===== src/rtl/ads5296a_top.sv =====
// Purpose: deserialise LANES serial ADC data lanes plus a frame clock into parallel words, with per-input delay taps and frame-pattern word alignment.
// Latency: the last bit of a word sampled at edge N appears on data_o (with a data_valid_o pulse) after edge N+1; tap loads apply from the next cycle.
// Backpressure: none; the serial stream is free-running and data_o is overwritten at every word boundary.
module ads5296a_top #(
  parameter int LANES    = 8,
  parameter int BITS     = 10,
  parameter int LOCK_CNT = 2
) (
  input  logic                     sys_clk,
  input  logic                     sys_rst_n,
  input  logic                     adclk_i,
  input  logic [LANES-1:0]         dat_i,
  input  logic [5*(LANES+1)-1:0]   idelay_val_i,
  input  logic                     idelay_ld_i,
  output logic [LANES*BITS-1:0]    data_o,
  output logic                     data_valid_o,
  output logic                     bitslip_done
);

  // Frame input sits at index LANES of every per-input array below.
  localparam int NIN = LANES + 1;
  localparam int CW  = $clog2(BITS);
  localparam int MW  = $clog2(LOCK_CNT + 2);
  localparam logic [BITS-1:0] FRAME_PAT = {{(BITS/2){1'b1}}, {(BITS/2){1'b0}}};

  typedef enum logic [1:0] {SEARCH, CONFIRM, LOCKED} state_t;

  logic [1:0]                  rst_sync_q;
  logic                        arst_n;
  logic [NIN-1:0]              in_vec;
  logic [NIN-1:0][4:0]         tap_q;
  // Bit j holds the input delayed by j+1 cycles; 31 taps cover delays 1..31.
  logic [NIN-1:0][30:0]        dly_q;
  logic [NIN-1:0]              dl_d;
  logic [LANES-1:0][BITS-1:0]  lane_sr_q;
  logic [BITS-1:0]             frm_sr_q;
  logic [CW-1:0]               bit_cnt_q;
  logic [MW-1:0]               match_q;
  logic [MW-1:0]               match_d;
  logic                        miss_q;
  state_t                      state_q;
  logic [LANES*BITS-1:0]       data_q;
  logic                        valid_q;
  logic                        done_q;
  logic                        frm_match_d;
  logic                        boundary_d;

  assign in_vec       = {adclk_i, dat_i};
  assign arst_n       = rst_sync_q[1];
  assign data_o       = data_q;
  assign data_valid_o = valid_q;
  assign bitslip_done = done_q;

  // Reset asserts immediately but is released only after two sys_clk edges.
  always_ff @(posedge sys_clk or negedge sys_rst_n) begin
    if (!sys_rst_n) rst_sync_q <= 2'b00;
    else            rst_sync_q <= {rst_sync_q[0], 1'b1};
  end

  // Tap registers: all slices load together on the strobe.
  always_ff @(posedge sys_clk or negedge arst_n) begin
    if (!arst_n)          tap_q <= '0;
    else if (idelay_ld_i) tap_q <= idelay_val_i;
  end

  // Delay history per input, always shifting so a tap change reads valid history.
  always_ff @(posedge sys_clk or negedge arst_n) begin
    if (!arst_n) dly_q <= '0;
    else begin
      for (int k = 0; k < NIN; k++) dly_q[k] <= {dly_q[k][29:0], in_vec[k]};
    end
  end

  // Tap selection: tap 0 passes the live input straight through.
  always_comb begin
    dl_d = '0;
    for (int k = 0; k < NIN; k++) begin
      if (tap_q[k] == 5'd0) dl_d[k] = in_vec[k];
      else                  dl_d[k] = dly_q[k][tap_q[k] - 5'd1];
    end
  end

  // Word shift registers, newest bit at the LSB so the first bit ends at the MSB.
  always_ff @(posedge sys_clk or negedge arst_n) begin
    if (!arst_n) begin
      lane_sr_q <= '0;
      frm_sr_q  <= '0;
    end else begin
      for (int k = 0; k < LANES; k++) lane_sr_q[k] <= {lane_sr_q[k][BITS-2:0], dl_d[k]};
      frm_sr_q <= {frm_sr_q[BITS-2:0], dl_d[LANES]};
    end
  end

  // Boundary: counter wrap, or a frame match while searching re-phases the counter.
  always_comb begin
    frm_match_d = (frm_sr_q == FRAME_PAT);
    boundary_d  = (bit_cnt_q == CW'(BITS-1)) || ((state_q == SEARCH) && frm_match_d);
    match_d     = match_q + MW'(1);
  end

  // Alignment FSM with registered word output, valid strobe and lock flag.
  always_ff @(posedge sys_clk or negedge arst_n) begin
    if (!arst_n) begin
      state_q   <= SEARCH;
      bit_cnt_q <= '0;
      match_q   <= '0;
      miss_q    <= 1'b0;
      data_q    <= '0;
      valid_q   <= 1'b0;
      done_q    <= 1'b0;
    end else begin
      valid_q <= 1'b0;
      if (boundary_d) begin
        bit_cnt_q <= '0;
        data_q    <= lane_sr_q;
        valid_q   <= 1'b1;
        case (state_q)
          SEARCH: begin
            if (frm_match_d) begin
              state_q <= CONFIRM;
              match_q <= MW'(1);
            end
          end
          CONFIRM: begin
            if (!frm_match_d) begin
              state_q <= SEARCH;
              match_q <= '0;
            end else if (match_d >= MW'(LOCK_CNT)) begin
              state_q <= LOCKED;
              match_q <= match_d;
              miss_q  <= 1'b0;
              done_q  <= 1'b1;
            end else begin
              match_q <= match_d;
            end
          end
          LOCKED: begin
            // One bad frame word is tolerated; a second in a row drops lock.
            if (frm_match_d) begin
              miss_q <= 1'b0;
            end else if (miss_q) begin
              state_q <= SEARCH;
              match_q <= '0;
              miss_q  <= 1'b0;
              done_q  <= 1'b0;
            end else begin
              miss_q <= 1'b1;
            end
          end
          default: begin
            state_q <= SEARCH;
            match_q <= '0;
            done_q  <= 1'b0;
          end
        endcase
      end else begin
        bit_cnt_q <= bit_cnt_q + CW'(1);
      end
    end
  end

endmodule


===== config.mk =====
export PLATFORM = ihp-sg13g2
export DESIGN_NAME = ads5296a_top
export DESIGN_NICKNAME = d
export VERILOG_FILES = /design/src/rtl/ads5296a_top.sv
export SDC_FILE = /design/constraint.sdc
export NUM_CORES = 1
export LEC_CHECK = 0
export BUFFER_PORTS_ARGS = -buffer_cell sg13g2_buf_4
export CAP_MARGIN = 20
export CELL_PAD_IN_SITES_DETAIL_PLACEMENT = 0
export CELL_PAD_IN_SITES_GLOBAL_PLACEMENT = 2
export CORE_MARGIN = 20
export CORE_UTILIZATION = 40
export CTS_CLUSTER_DIAMETER = 60
export DETAILED_ROUTE_END_ITERATION = 16
export PLACE_DENSITY_LB_ADDON = 0.1
export REMOVE_ABC_BUFFERS = 1
export SKIP_CTS_REPAIR_TIMING = 1
export SLEW_MARGIN = 0
export SYNTH_ARGS = -nofsm -noshare
export SYNTH_HDL_FRONTEND = slang
export SYNTH_SLANG_ARGS = --single-unit

===== constraint.sdc =====
create_clock -name sys_clk -period 8.4 [get_ports sys_clk]
set_input_delay 0.42 -clock sys_clk [delete_from_list [all_inputs] [get_ports sys_clk]]
set_output_delay 0.42 -clock sys_clk [all_outputs]
set_load 0.02 [all_outputs]

==> results of run 1 <==
## state kept, by name, indices dropped and copies added, names as in the netlist
signal / cells
data_o: 80
lane_sr_q: 80
match_q: 2
frm_sr_q: 10
data_valid_o: 1
miss_q: 1
bit_cnt_q: 4
tap_q: 45
rst_sync_q: 2
bitslip_done: 1
state_q: 2
dly_q: 279
## synth_stat cells, types with 26 or more instances
cell type / instances / area, µm²
a21oi_1: 41 / 372
nor3_1: 26 / 236
nand2b_1: 45 / 408
nand3_1: 32 / 290
inv_1: 43 / 234
a221oi_1: 26 / 377
nand2_1: 64 / 464
nor2b_1: 34 / 308
buf_1: 64 / 464
o21ai_1: 113 / 1030
a22oi_1: 36 / 391
mux2_1: 126 / 2290
dfrbpq_1: 507 / 24800
nor2_1: 50 / 363
## power by group through the flow
| stage | Combinational, mW | Clock (mW) | Sequential [mW] |
|---|---|---|---|
| finish | 0.804 | 2.49 | 3.89 |
| global route | 0.877 | 2.61 | 3.94 |
| CTS | 0.826 | 2.53 | 3.90 |
| detailed placement | 0.825 | 0 | 3.92 |
| global placement | 0.820 | 0 | 3.92 |
| floorplan | 0.439 | 0 | 4.11 |
## cell usage in the layout (no fill, tap or decap), types with 10 or more instances in the layout
| master | instances |
|---|---|
| buf_16 | 99 |
| a221oi_1 | 26 |
| nor2_1 | 50 |
| mux4_1 | 15 |
| buf_1 | 150 |
| nand3b_1 | 11 |
| o21ai_1 | 113 |
| and2_1 | 10 |
| a22oi_1 | 36 |
| nor3_1 | 26 |
| mux2_1 | 126 |
| nand3_1 | 32 |
| dfrbpq_1 | 507 |
| nand2b_1 | 45 |
| nor2b_1 | 34 |
| nand2_1 | 64 |
| buf_4 | 138 |
| inv_1 | 50 |
| a21oi_1 | 41 |
## per-stage QoR
step | util | instance area (µm²) | TNS (ns)
after floorplan | - | 33100 | -218.41
after global placement | 0.433 | 36200 | 0
after detailed placement | 0.433 | 36200 | 0
after CTS | 0.488 | 40800 | 0
after global routing | 0.488 | 40800 | 0
final | 0.488 | 40800 | 0
## critical path: stages (launching register included)
cell      delay (ns)
dfrbpq_1        0.18
nor4_2          0.17
nand4_1         0.27
o21ai_1         0.33
buf_1           0.27
buf_1           0.20
buf_1           0.17
buf_1           0.19
buf_1           0.26
buf_1           0.27
mux2_2          0.23
## layout make-up
| class | count | area [µm²] | area share |
|---|---|---|---|
| Sequential cell | 507 | 24800 | 0.609 |
| Clock buffer | 101 | 4540 | 0.111 |
| Multi-Input combinational cell | 679 | 7980 | 0.196 |
| Clock inverter | 17 | 114 | 0.00280 |
| Tie cell | 1 | 7.26 | 0.000178 |
| Inverter | 43 | 234 | 0.00574 |
| Timing Repair Buffer | 288 | 3090 | 0.0758 |
## metal layers
layer | vias up | wire length (µm)
Metal5 | - | 0
Metal2 | 4828 | 25800
Metal3 | 39 | 24700
Metal1 | 5620 | -
Metal4 | 0 | 196
## cells by family after synthesis
logic type | share of synthesized area
AND/OR/NAND/NOR | 0.0775
buffers and inverters | 0.0331
multiplexers | 0.0865
other | 0.000214
AO/OA/AOI/OAI | 0.0668
XOR/XNOR | 0.00428
flip-flops | 0.732
## final timing paths
kind,startpoint,slack [ns],to
hold reg to reg,rst_sync_q[0]$_DFF_PN0_,0.19,rst_sync_q[1]$_DFF_PN0_
min in group asynchronous,sys_rst_n,0.28,rst_sync_q[1]$_DFF_PN0_
setup reg to reg,frm_sr_q[4]$_DFF_PN0_,5.73,data_o[0]$_DFFE_PN0P_
max in group asynchronous,rst_sync_q[1]$_DFF_PN0_,6.66,dly_q[127]$_DFF_PN0_
setup / recovery,frm_sr_q[4]$_DFF_PN0_,5.73,data_o[0]$_DFFE_PN0P_
hold / removal,rst_sync_q[0]$_DFF_PN0_,0.19,rst_sync_q[1]$_DFF_PN0_
==> results.tsv, run 1 <==
stage	metric	value	unit
floorplan	die_x	331	µm
critical_path	cp_data_arrival_time	2.86	ns
global_routing	grt_pass1_vias	12000	
power_and_ir_drop	p_int	5.92	mW
timing	tightest_slew	0.306	ns
status	violations	max-fanout violations	
global_routing	grt_usage	0.0611	
placement	post-dp-hpwl	36600	µm
timing	setup_ws	5.73	ns
timing	fmax	0.375	GHz
power_and_ir_drop	power	7.19	mW
clocking	clock_latency	0.32	ns
synthesis	ys.flop_type	dfrbpq_1	
power_and_ir_drop	p_leak	3020	nW
floorplan	io-pin-count	139	
power_and_ir_drop	peakVddDrop	0.00535	V
final_layout	fill_cells	4399	
clocking	cts_tree	done	
clocking	clockBufferDepth	3	
placement	dp.cells	1518	
placement	portBuffers	138	
global_routing	grt_max_degree	17	
power_and_ir_drop	p_seq_frac	0.541	
power_and_ir_drop	p_sw_frac	0.176	
global_routing	antenna_found_initial	0	
critical_path	crit_required	8.60	ns
synthesis	ys_seq_elements	507	
synthesis	syn_area_per_cell	25.9	µm²
global_routing	overflow	0	
clocking	root_buffer	buf_16	
timing	whs	0.194	ns
final_layout	drive_above_1_share	0.155	
timing	drv_slew	0	
critical_path	critPathKind	register to register	
floorplan	taps	0	
global_routing	grt_use_metal2	0.139	
global_routing	grt_use_metal3	0.108	
route	totalWireLength	50700	µm
timing	finalCritPeriodShare	0.317	
floorplan	core_area	0.0836	mm²
clocking	cts_made_buffers	86	
placement	finalWeightedCongestion	0.521	
timing	period_minus_slack	2.67	ns
timing	rsz0062_at_grt	false	
route	drt_pass1_iterations	4	
placement	dp_slack	5.65	ns
global_routing	grt_pass1_wl	81700	µm
worst_hold_path	hold_path_depth	0	
timing	hold_violations	0	
synthesis	ys_warn_count	1	
clocking	clock_sink_count	507	
clocking	cts.htree.levels	4	
final_layout	fin_nets	1663	
synthesis	synth-seq-area-share	0.732	
floorplan	die_area	0.110	mm²
worst_hold_path	hold_path_class	register to register	
floorplan	rows	76	
route	vias	10500	
route	wl_per_cell	31.0	µm
synthesis	netlist_area	0.0339	mm²
critical_path	cp_max_fo	8	
power_and_ir_drop	combPwrFrac	0.112	
route	ant_nets	0	
power_and_ir_drop	clock_power_share	0.347	
clocking	clk_pin_slew	0.02	ns
status	status	finished, violations left	
synthesis	yosysUniqueCellTypes	33	
floorplan	die_y	331	µm
final_layout	area_growth	20.2	%
run	cap_violations	0	
critical_path	crit_path_start_kind	register	
timing	slew_headroom	0.878	
synthesis	synth_cells	1309	
route	drc	0	
floorplan	initial_core_util	0.406	
final_layout	n_antenna_cell	0	
power_and_ir_drop	power_density	176	mW/mm²
global_routing	top_usage_layer	Metal2	
critical_path	worstSetupEndpointType	register	
power_and_ir_drop	power.switching	1.27	mW
critical_path	reg2regPathDepth	10	
timing	final-setup-viol-count	0	
route	viasPerCell	6.41	
timing	fin_skew	0.00513	ns
final_layout	finalNonFillerCells	1636	
timing	drv_fanout	1	
route	drt_iter0_markers	303	
global_routing	use_metal4	0	
No activity file was read; power rests on OpenSTA's default activity.
==> run 2: changes to the inputs <==
==> constraint.sdc (replaced) <==
create_clock -name sys_clk -period 2.4 [get_ports sys_clk]
set_input_delay 0.12 -clock sys_clk [delete_from_list [all_inputs] [get_ports sys_clk]]
set_output_delay 0.12 -clock sys_clk [all_outputs]
set_load 0.02 [all_outputs]
==> results.tsv, run 2 (synthesis gave the netlist of run 1 again) <==
stage	metric	value	unit	change
worst_hold_path	hold_path_depth	3		+3
final_layout	drive_above_1_share	0.157		+0.00127
critical_path	worstSetupEndpointType	register		
route	totalWireLength	51500	µm	+1.6%
power_and_ir_drop	power	25.2	mW	+250%
clocking	cts.htree.levels	4		unchanged
final_layout	area_growth	23.0	%	
critical_path	cp_data_arrival_time	1.96	ns	-0.90 ns
route	ant_nets	0		unchanged
power_and_ir_drop	clock_power_share	0.345		-0.002
critical_path	reg2regPathDepth	7		-3
final_layout	largest_reg_flops	279		unchanged
timing	finalCritPeriodShare	0.732		+0.415
power_and_ir_drop	peakVddDrop	0.00671	V	+25%
power_and_ir_drop	power_density	604	mW/mm²	+240%
placement	place_area	0.0363	mm²	+0.31%
timing	final-setup-viol-count	0		unchanged
route	drt_pass1_iterations	4		unchanged
timing	drv_slew	0		unchanged
clocking	clockBufferDepth	3		unchanged
clocking	root_buffer	buf_16		
route	metal4WireLength	242	µm	+23%
global_routing	overflow	0		unchanged
global_routing	grt_use_metal3	0.112		+0.00398
worst_hold_path	hold_path_class	input port to register		
timing	hold_violations	0		unchanged
critical_path	crit_required	2.60	ns	-6.00 ns
timing	slew_headroom	0.836		-0.0416
final_layout	layout_commonest_cell	dfrbpq_1		
timing	tightest_slew	0.410	ns	+0.104 ns
clocking	clk_pin_slew	0.02	ns	about the same
route	drc	0		unchanged
power_and_ir_drop	combPwrFrac	0.115		+0.003
route	viasPerCell	6.34		-1.1%
global_routing	antenna_found_initial	0		unchanged
global_routing	grt_pass1_vias	12000		-0.29%
route	drt_iter0_markers	296		-2.3%
global_routing	top_usage_layer	Metal2		
global_routing	grt_pass1_wl	81500	µm	-0.27%
route	vias	10700		+2.3%
placement	dp_slack	0.622	ns	-5.02 ns
power_and_ir_drop	power.switching	4.47	mW	+250%
floorplan	taps	0		unchanged
run	cap_violations	0		unchanged
timing	fin_skew	0.00795	ns	+0.00283 ns
timing	fmax	0.569	GHz	+52%
floorplan	rows	76		unchanged
clocking	clock_sink_count	507		unchanged
global_routing	grt_use_metal2	0.135		-0.00407
power_and_ir_drop	p_leak	2980	nW	-1.3%
placement	portBuffers	138		unchanged
route	wl_metal2	25600	µm	-0.55%
power_and_ir_drop	p_sw_frac	0.177		+0.000845
final_layout	stdcell_area	0.0418	mm²	+2.4%
floorplan	die_y	331	µm	unchanged
clocking	cts_tree	done		
timing	drv_fanout	1		unchanged
final_layout	layout_common_cells	dfrbpq_1, buf_1, buf_4, mux2_1, o21ai_1		
route	wl_metal3	25600	µm	+3.7%
critical_path	critPathKind	register to register		
clocking	cts_made_buffers	85		-1.2%
final_layout	top_register	dly_q		
global_routing	grt_max_degree	17		unchanged
critical_path	crit_path_start_kind	register		
floorplan	core_area	0.0836	mm²	unchanged
clocking	clock_latency	0.32	ns	about the same
final_layout	fin_nets	1725		+3.7%
final_layout	finalNonFillerCells	1693		+3.5%
floorplan	die_area	0.110	mm²	unchanged
final_layout	n_antenna_cell	0		unchanged
timing	period_minus_slack	1.76	ns	-0.909 ns
route	wl_per_cell	30.4	µm	-1.8%
power_and_ir_drop	p_seq_frac	0.540		about the same
placement	post-dp-hpwl	36800	µm	+0.70%
floorplan	io-pin-count	139		unchanged
status	status	finished, violations left		
critical_path	cp_max_fo	8		unchanged
timing	setup_ws	0.643	ns	-5.09 ns
global_routing	grt_usage	0.0613		+0.000213
timing	rsz0062_at_grt	false		
final_layout	postLayoutCoreUtil	0.500		+0.0116
floorplan	initial_core_util	0.406		unchanged
global_routing	use_metal4	0		unchanged
status	violations	max-fanout violations		
power_and_ir_drop	p_int	20.8	mW	+250%
floorplan	die_x	331	µm	unchanged
placement	finalWeightedCongestion	0.517		-0.92%
placement	dp.cells	1526		+0.53%
-- run 2: cell types whose count changed in the layout (fill, tap and decap cells not counted), sizes merged --
cell and change:
dlygate4sd3 +55, buf +9, inv -7
-- run 2: power by group through the flow --
stage / Combinational (mW) / Sequential, mW / Clock [mW]
detailed placement: 2.92 / 13.7 / 0
global placement: 2.89 / 13.8 / 0
global route: 3.16 / 13.8 / 9.12
CTS: 2.92 / 13.7 / 8.83
floorplan: 1.54 / 14.4 / 0
finish: 2.90 / 13.6 / 8.71
-- run 2: final timing paths --
| path | start | slack [ns] | end |
|---|---|---|---|
| worst max-delay path | frm_sr_q[2]$_DFF_PN0_ | 0.64 | data_o[79]$_DFFE_PN0P_ |
| worst min-delay path | idelay_ld_i | 0.04 | tap_q[24]$_DFFE_PN0P_ |
| worst max register to register | frm_sr_q[2]$_DFF_PN0_ | 0.64 | data_o[79]$_DFFE_PN0P_ |
| worst min register to register | rst_sync_q[0]$_DFF_PN0_ | 0.19 | rst_sync_q[1]$_DFF_PN0_ |
| max in group asynchronous | rst_sync_q[1]$_DFF_PN0_ | 0.96 | dly_q[200]$_DFF_PN0_ |
| min in group asynchronous | sys_rst_n | 0.35 | rst_sync_q[0]$_DFF_PN0_ |
-- run 2: final cells by class --
class | instances | area (µm²)
fillers | 4379 | 41800
multi-input cells | 679 | 7980
repair buffers | 351 | 4100
clock inverters | 10 | 70.8
tie cells | 1 | 7.26
inverters | 43 | 234
flip-flops and latches | 507 | 24800
clock buffers | 102 | 4540
-- run 2: worst max-delay path, stage by stage, from the launching register on --
cell      delay (ns)
dfrbpq_1        0.19
nor4_2          0.17
nand4_1         0.26
o21ai_1         0.26
buf_8           0.16
buf_2           0.14
buf_1           0.23
mux2_2          0.23
-- run 2: layer usage --
metal | vias up | part of all wire
Metal1 | 5737 | -
Metal2 | 4964 | 0.50
Metal3 | 32 | 0.50
Metal4 | 0 | 0.0047
Metal5 | - | 0
-- run 2: through the flow --
| stage | hold slack [ns] | setup TNS, ns |
|---|---|---|
| after floorplan | 0.152 | -3396.16 |
| after global placement | 0.190 | 0 |
| after detailed placement | 0.187 | 0 |
| after CTS | -0.164 | 0 |
| after global routing | 0.00111 | 0 |
| final | 0.0417 | 0 |
==> run 3: changes to the inputs <==
--- a/config.mk
+++ b/config.mk
@@ -5,12 +5,13 @@
 export SDC_FILE = /design/constraint.sdc
 export NUM_CORES = 1
 export LEC_CHECK = 0
+export ABC_AREA = 1
 export BUFFER_PORTS_ARGS = -buffer_cell sg13g2_buf_4
 export CAP_MARGIN = 20
 export CELL_PAD_IN_SITES_DETAIL_PLACEMENT = 0
 export CELL_PAD_IN_SITES_GLOBAL_PLACEMENT = 2
 export CORE_MARGIN = 20
-export CORE_UTILIZATION = 40
+export CORE_UTILIZATION = 43
 export CTS_CLUSTER_DIAMETER = 60
 export DETAILED_ROUTE_END_ITERATION = 16
 export PLACE_DENSITY_LB_ADDON = 0.1
==> constraint.sdc (replaced) <==
create_clock -name sys_clk -period 1.8 [get_ports sys_clk]
set_input_delay 0.09 -clock sys_clk [delete_from_list [all_inputs] [get_ports sys_clk]]
set_output_delay 0.09 -clock sys_clk [all_outputs]
set_load 0.02 [all_outputs]
==> results.tsv, run 3 <==
stage	metric	value	unit	change
floorplan	die_x	321	µm	-3.1%
floorplan	core_area	0.0775	mm²	-7.3%
critical_path	reg2regPathDepth	8		+1
global_routing	grt_usage	0.0682		+0.00688
run	cap_violations	0		unchanged
final_layout	stdcell_area	0.0421	mm²	+0.77%
worst_hold_path	hold_path_depth	3		unchanged
final_layout	largest_reg_flops	279		unchanged
route	totalWireLength	53000	µm	+2.9%
worst_hold_path	hold_end	tap_q[9]$_DFFE_PN0P_		
power_and_ir_drop	peakVddDrop	0.0205	V	+210%
route	drc	0		unchanged
critical_path	cp_data_arrival_time	1.69	ns	-0.27 ns
power_and_ir_drop	clock_power_share	0.342		-0.003
placement	finalWeightedCongestion	0.484		-6.3%
clocking	clock_sink_count	507		unchanged
timing	fmax	0.671	GHz	+18%
power_and_ir_drop	power	33.1	mW	+31%
placement	post-dp-hpwl	38900	µm	+5.6%
power_and_ir_drop	p_int	27.3	mW	+31%
synthesis	ys.flop_type	dfrbpq_1		
status	status	finished, violations left		
final_layout	layout_common_cells	dfrbpq_1, nand2_1, buf_4, inv_1		
power_and_ir_drop	p_sw_frac	0.176		-0.00116
final_layout	finalNonFillerCells	1891		+12%
critical_path	crit_required	2.00	ns	-0.60 ns
status	violations	max-fanout violations		
timing	tightest_slew	0.381	ns	-0.0288 ns
floorplan	die_area	0.103	mm²	-6.0%
timing	period_minus_slack	1.49	ns	-0.266 ns
floorplan	die_y	321	µm	-3.1%
clocking	clock_latency	0.32	ns	about the same
timing	rsz0062_at_grt	false		
global_routing	top_usage_layer	Metal2		
clocking	cts_tree	done		
synthesis	synth_common_cells	dfrbpq_1, nand2_1, inv_1		
final_layout	postLayoutCoreUtil	0.543		+0.0434
timing	final-setup-viol-count	0		unchanged
worst_hold_path	hold_path_class	input port to register		
final_layout	n_antenna_cell	0		unchanged
global_routing	grt_max_degree	17		unchanged
floorplan	initial_core_util	0.439		+0.0326
power_and_ir_drop	p_leak	2580	nW	-14%
synthesis	synth_most_common_cell	dfrbpq_1		
synthesis	synth_top_area_frac	0.730		-0.00117
final_layout	multi_input_area	0.00782	mm²	-2.0%
timing	slew_headroom	0.848		+0.0115
clocking	clockBufferDepth	3		unchanged
global_routing	grt_use_metal2	0.161		+0.0255
critical_path	crit_path_start_kind	register		
timing	drv_fanout	1		unchanged
placement	dp_slack	0.269	ns	-0.354 ns
floorplan	rows	73		-3.9%
critical_path	r2r-end	data_o[1]$_DFFE_PN0P_		
critical_path	cp_max_fo	8		unchanged
final_layout	layout_commonest_cell	dfrbpq_1		
floorplan	taps	0		unchanged
final_layout	fin_nets	1928		+12%
global_routing	grt_pass1_vias	12300		+2.9%
synthesis	yosysUniqueCellTypes	31		-6.1%
route	vias	11000		+2.2%
global_routing	overflow	0		unchanged
route	drt_pass1_iterations	4		unchanged
route	drt_iter0_markers	341		+15%
final_layout	top_register	dly_q		
global_routing	grt_use_metal3	0.116		+0.00445
placement	dp.cells	1730		+13%
worst_hold_path	min_from	idelay_ld_i		
power_and_ir_drop	combPwrFrac	0.102		-0.013
synthesis	ys_seq_elements	507		unchanged
power_and_ir_drop	power.switching	5.82	mW	+30%
synthesis	yosys.area.top_type	dfrbpq_1		
synthesis	synth_cells	1489		+14%
placement	portBuffers	138		unchanged
timing	fin_skew	0.00704	ns	-0.000916 ns
synthesis	syn_area_per_cell	22.8	µm²	-12%
final_layout	fill_cells	3932		-10%
global_routing	grt_pass1_wl	83700	µm	+2.7%
floorplan	io-pin-count	139		unchanged
clocking	clk_pin_slew	0.02	ns	about the same
critical_path	worstSetupEndpointType	register		
timing	drv_slew	0		unchanged
clocking	root_buffer	buf_16		
synthesis	synth-seq-area-share	0.730		-0.00117
timing	hold_violations	0		unchanged
final_layout	seq_area	0.0248	mm²	unchanged
critical_path	r2r_start	frm_sr_q[3]$_DFF_PN0_		
critical_path	rrSetupSlack	0.31	ns	-0.33 ns
global_routing	antenna_found_initial	0		unchanged
final_layout	drive_above_1_share	0.168		+0.0111
power_and_ir_drop	p_seq_frac	0.555		+0.015
route	viasPerCell	5.80		-8.5%
timing	setup_ws	0.310	ns	-0.334 ns
route	wl_per_cell	28.0	µm	-7.8%
synthesis	netlist_area	0.0340	mm²	+0.16%
critical_path	critPathKind	register to register		
clocking	cts_made_buffers	82		-3.5%
timing	finalCritPeriodShare	0.828		+0.0961
power_and_ir_drop	power_density	786	mW/mm²	+30%
route	ant_nets	0		unchanged
synthesis	ys_warn_count	1		unchanged
synthesis	synthTopCellsByArea	dfrbpq_1, nand2_1, mux2_1, o21ai_1, nand3_1		
global_routing	use_metal4	0		unchanged
clocking	cts.htree.levels	4		unchanged
final_layout	area_growth	23.8	%	
placement	place_area	0.0367	mm²	+1.2%
run 3: logic make-up (layout without fill, tap and decap cells):
logic type | Yosys count | after routing | share of synthesized area
XOR/XNOR | 23 | 23 | 0.00982
multiplexers | 81 | 81 | 0.0435
other | 1 | 1 | 0.000213
buffers and inverters | 161 | 563 | 0.0394
AO/OA/AOI/OAI | 179 | 179 | 0.0510
AND/OR/NAND/NOR | 537 | 537 | 0.126
flip-flops | 507 | 507 | 0.730
run 3: worst max path at each step:
stage,start,end,slack [ns],cells past startpoint
floorplan,rst_sync_q[1]$_DFF_PN0_,bit_cnt_q[0]$_DFF_PN0_,-7.03,0
global placement,frm_sr_q[3]$_DFF_PN0_,data_o[0]$_DFFE_PN0P_,0.30,8
detailed placement,frm_sr_q[3]$_DFF_PN0_,data_o[1]$_DFFE_PN0P_,0.27,8
CTS,frm_sr_q[3]$_DFF_PN0_,data_o[1]$_DFFE_PN0P_,0.24,8
global route,frm_sr_q[3]$_DFF_PN0_,data_o[1]$_DFFE_PN0P_,0.12,8
finish,frm_sr_q[3]$_DFF_PN0_,data_o[1]$_DFFE_PN0P_,0.31,8
run 3: area by class of cell:
| class | instances | area share |
|---|---|---|
| timing repair buffer | 343 | 0.102 |
| clock buffer | 99 | 0.106 |
| sequential | 507 | 0.590 |
| multi-input combinational | 820 | 0.186 |
| clock inverter | 5 | 0.000733 |
| tie | 1 | 0.000172 |
| inverter | 116 | 0.0152 |
run 3: power by group through the flow:
stage | Clock (mW) | Sequential [mW] | Combinational (mW)
2_1_floorplan | 0 | 19.3 | 1.19
3_3_place_gp | 0 | 18.5 | 3.39
3_5_place_dp | 0 | 18.5 | 3.40
4_1_cts | 11.5 | 18.4 | 3.40
5_1_grt | 11.9 | 18.6 | 3.72
6_report | 11.3 | 18.4 | 3.39
run 3: per-stage QoR:
step | setup TNS (ns) | hold WS, ns
2_1_floorplan | -3551.41 | 0.122
3_3_place_gp | 0 | 0.187
3_5_place_dp | 0 | 0.187
4_1_cts | 0 | -0.204
5_1_grt | 0 | 0.0270
6_report | 0 | 0.0335
run 3: metal layers:
layer   part of all wire  wire, µm
Metal5                 0         0
Metal4            0.0018        93
Metal3              0.46     24600
Metal2              0.54     28400
run 3: worst max-delay path, cell delays in order (launching register included):
cell      delay [ns]
dfrbpq_1        0.19
inv_4           0.03
nand2_2         0.04
nor3_2          0.15
nand3_1         0.21
nand2_2         0.12
buf_1           0.21
buf_2           0.21
mux2_2          0.21
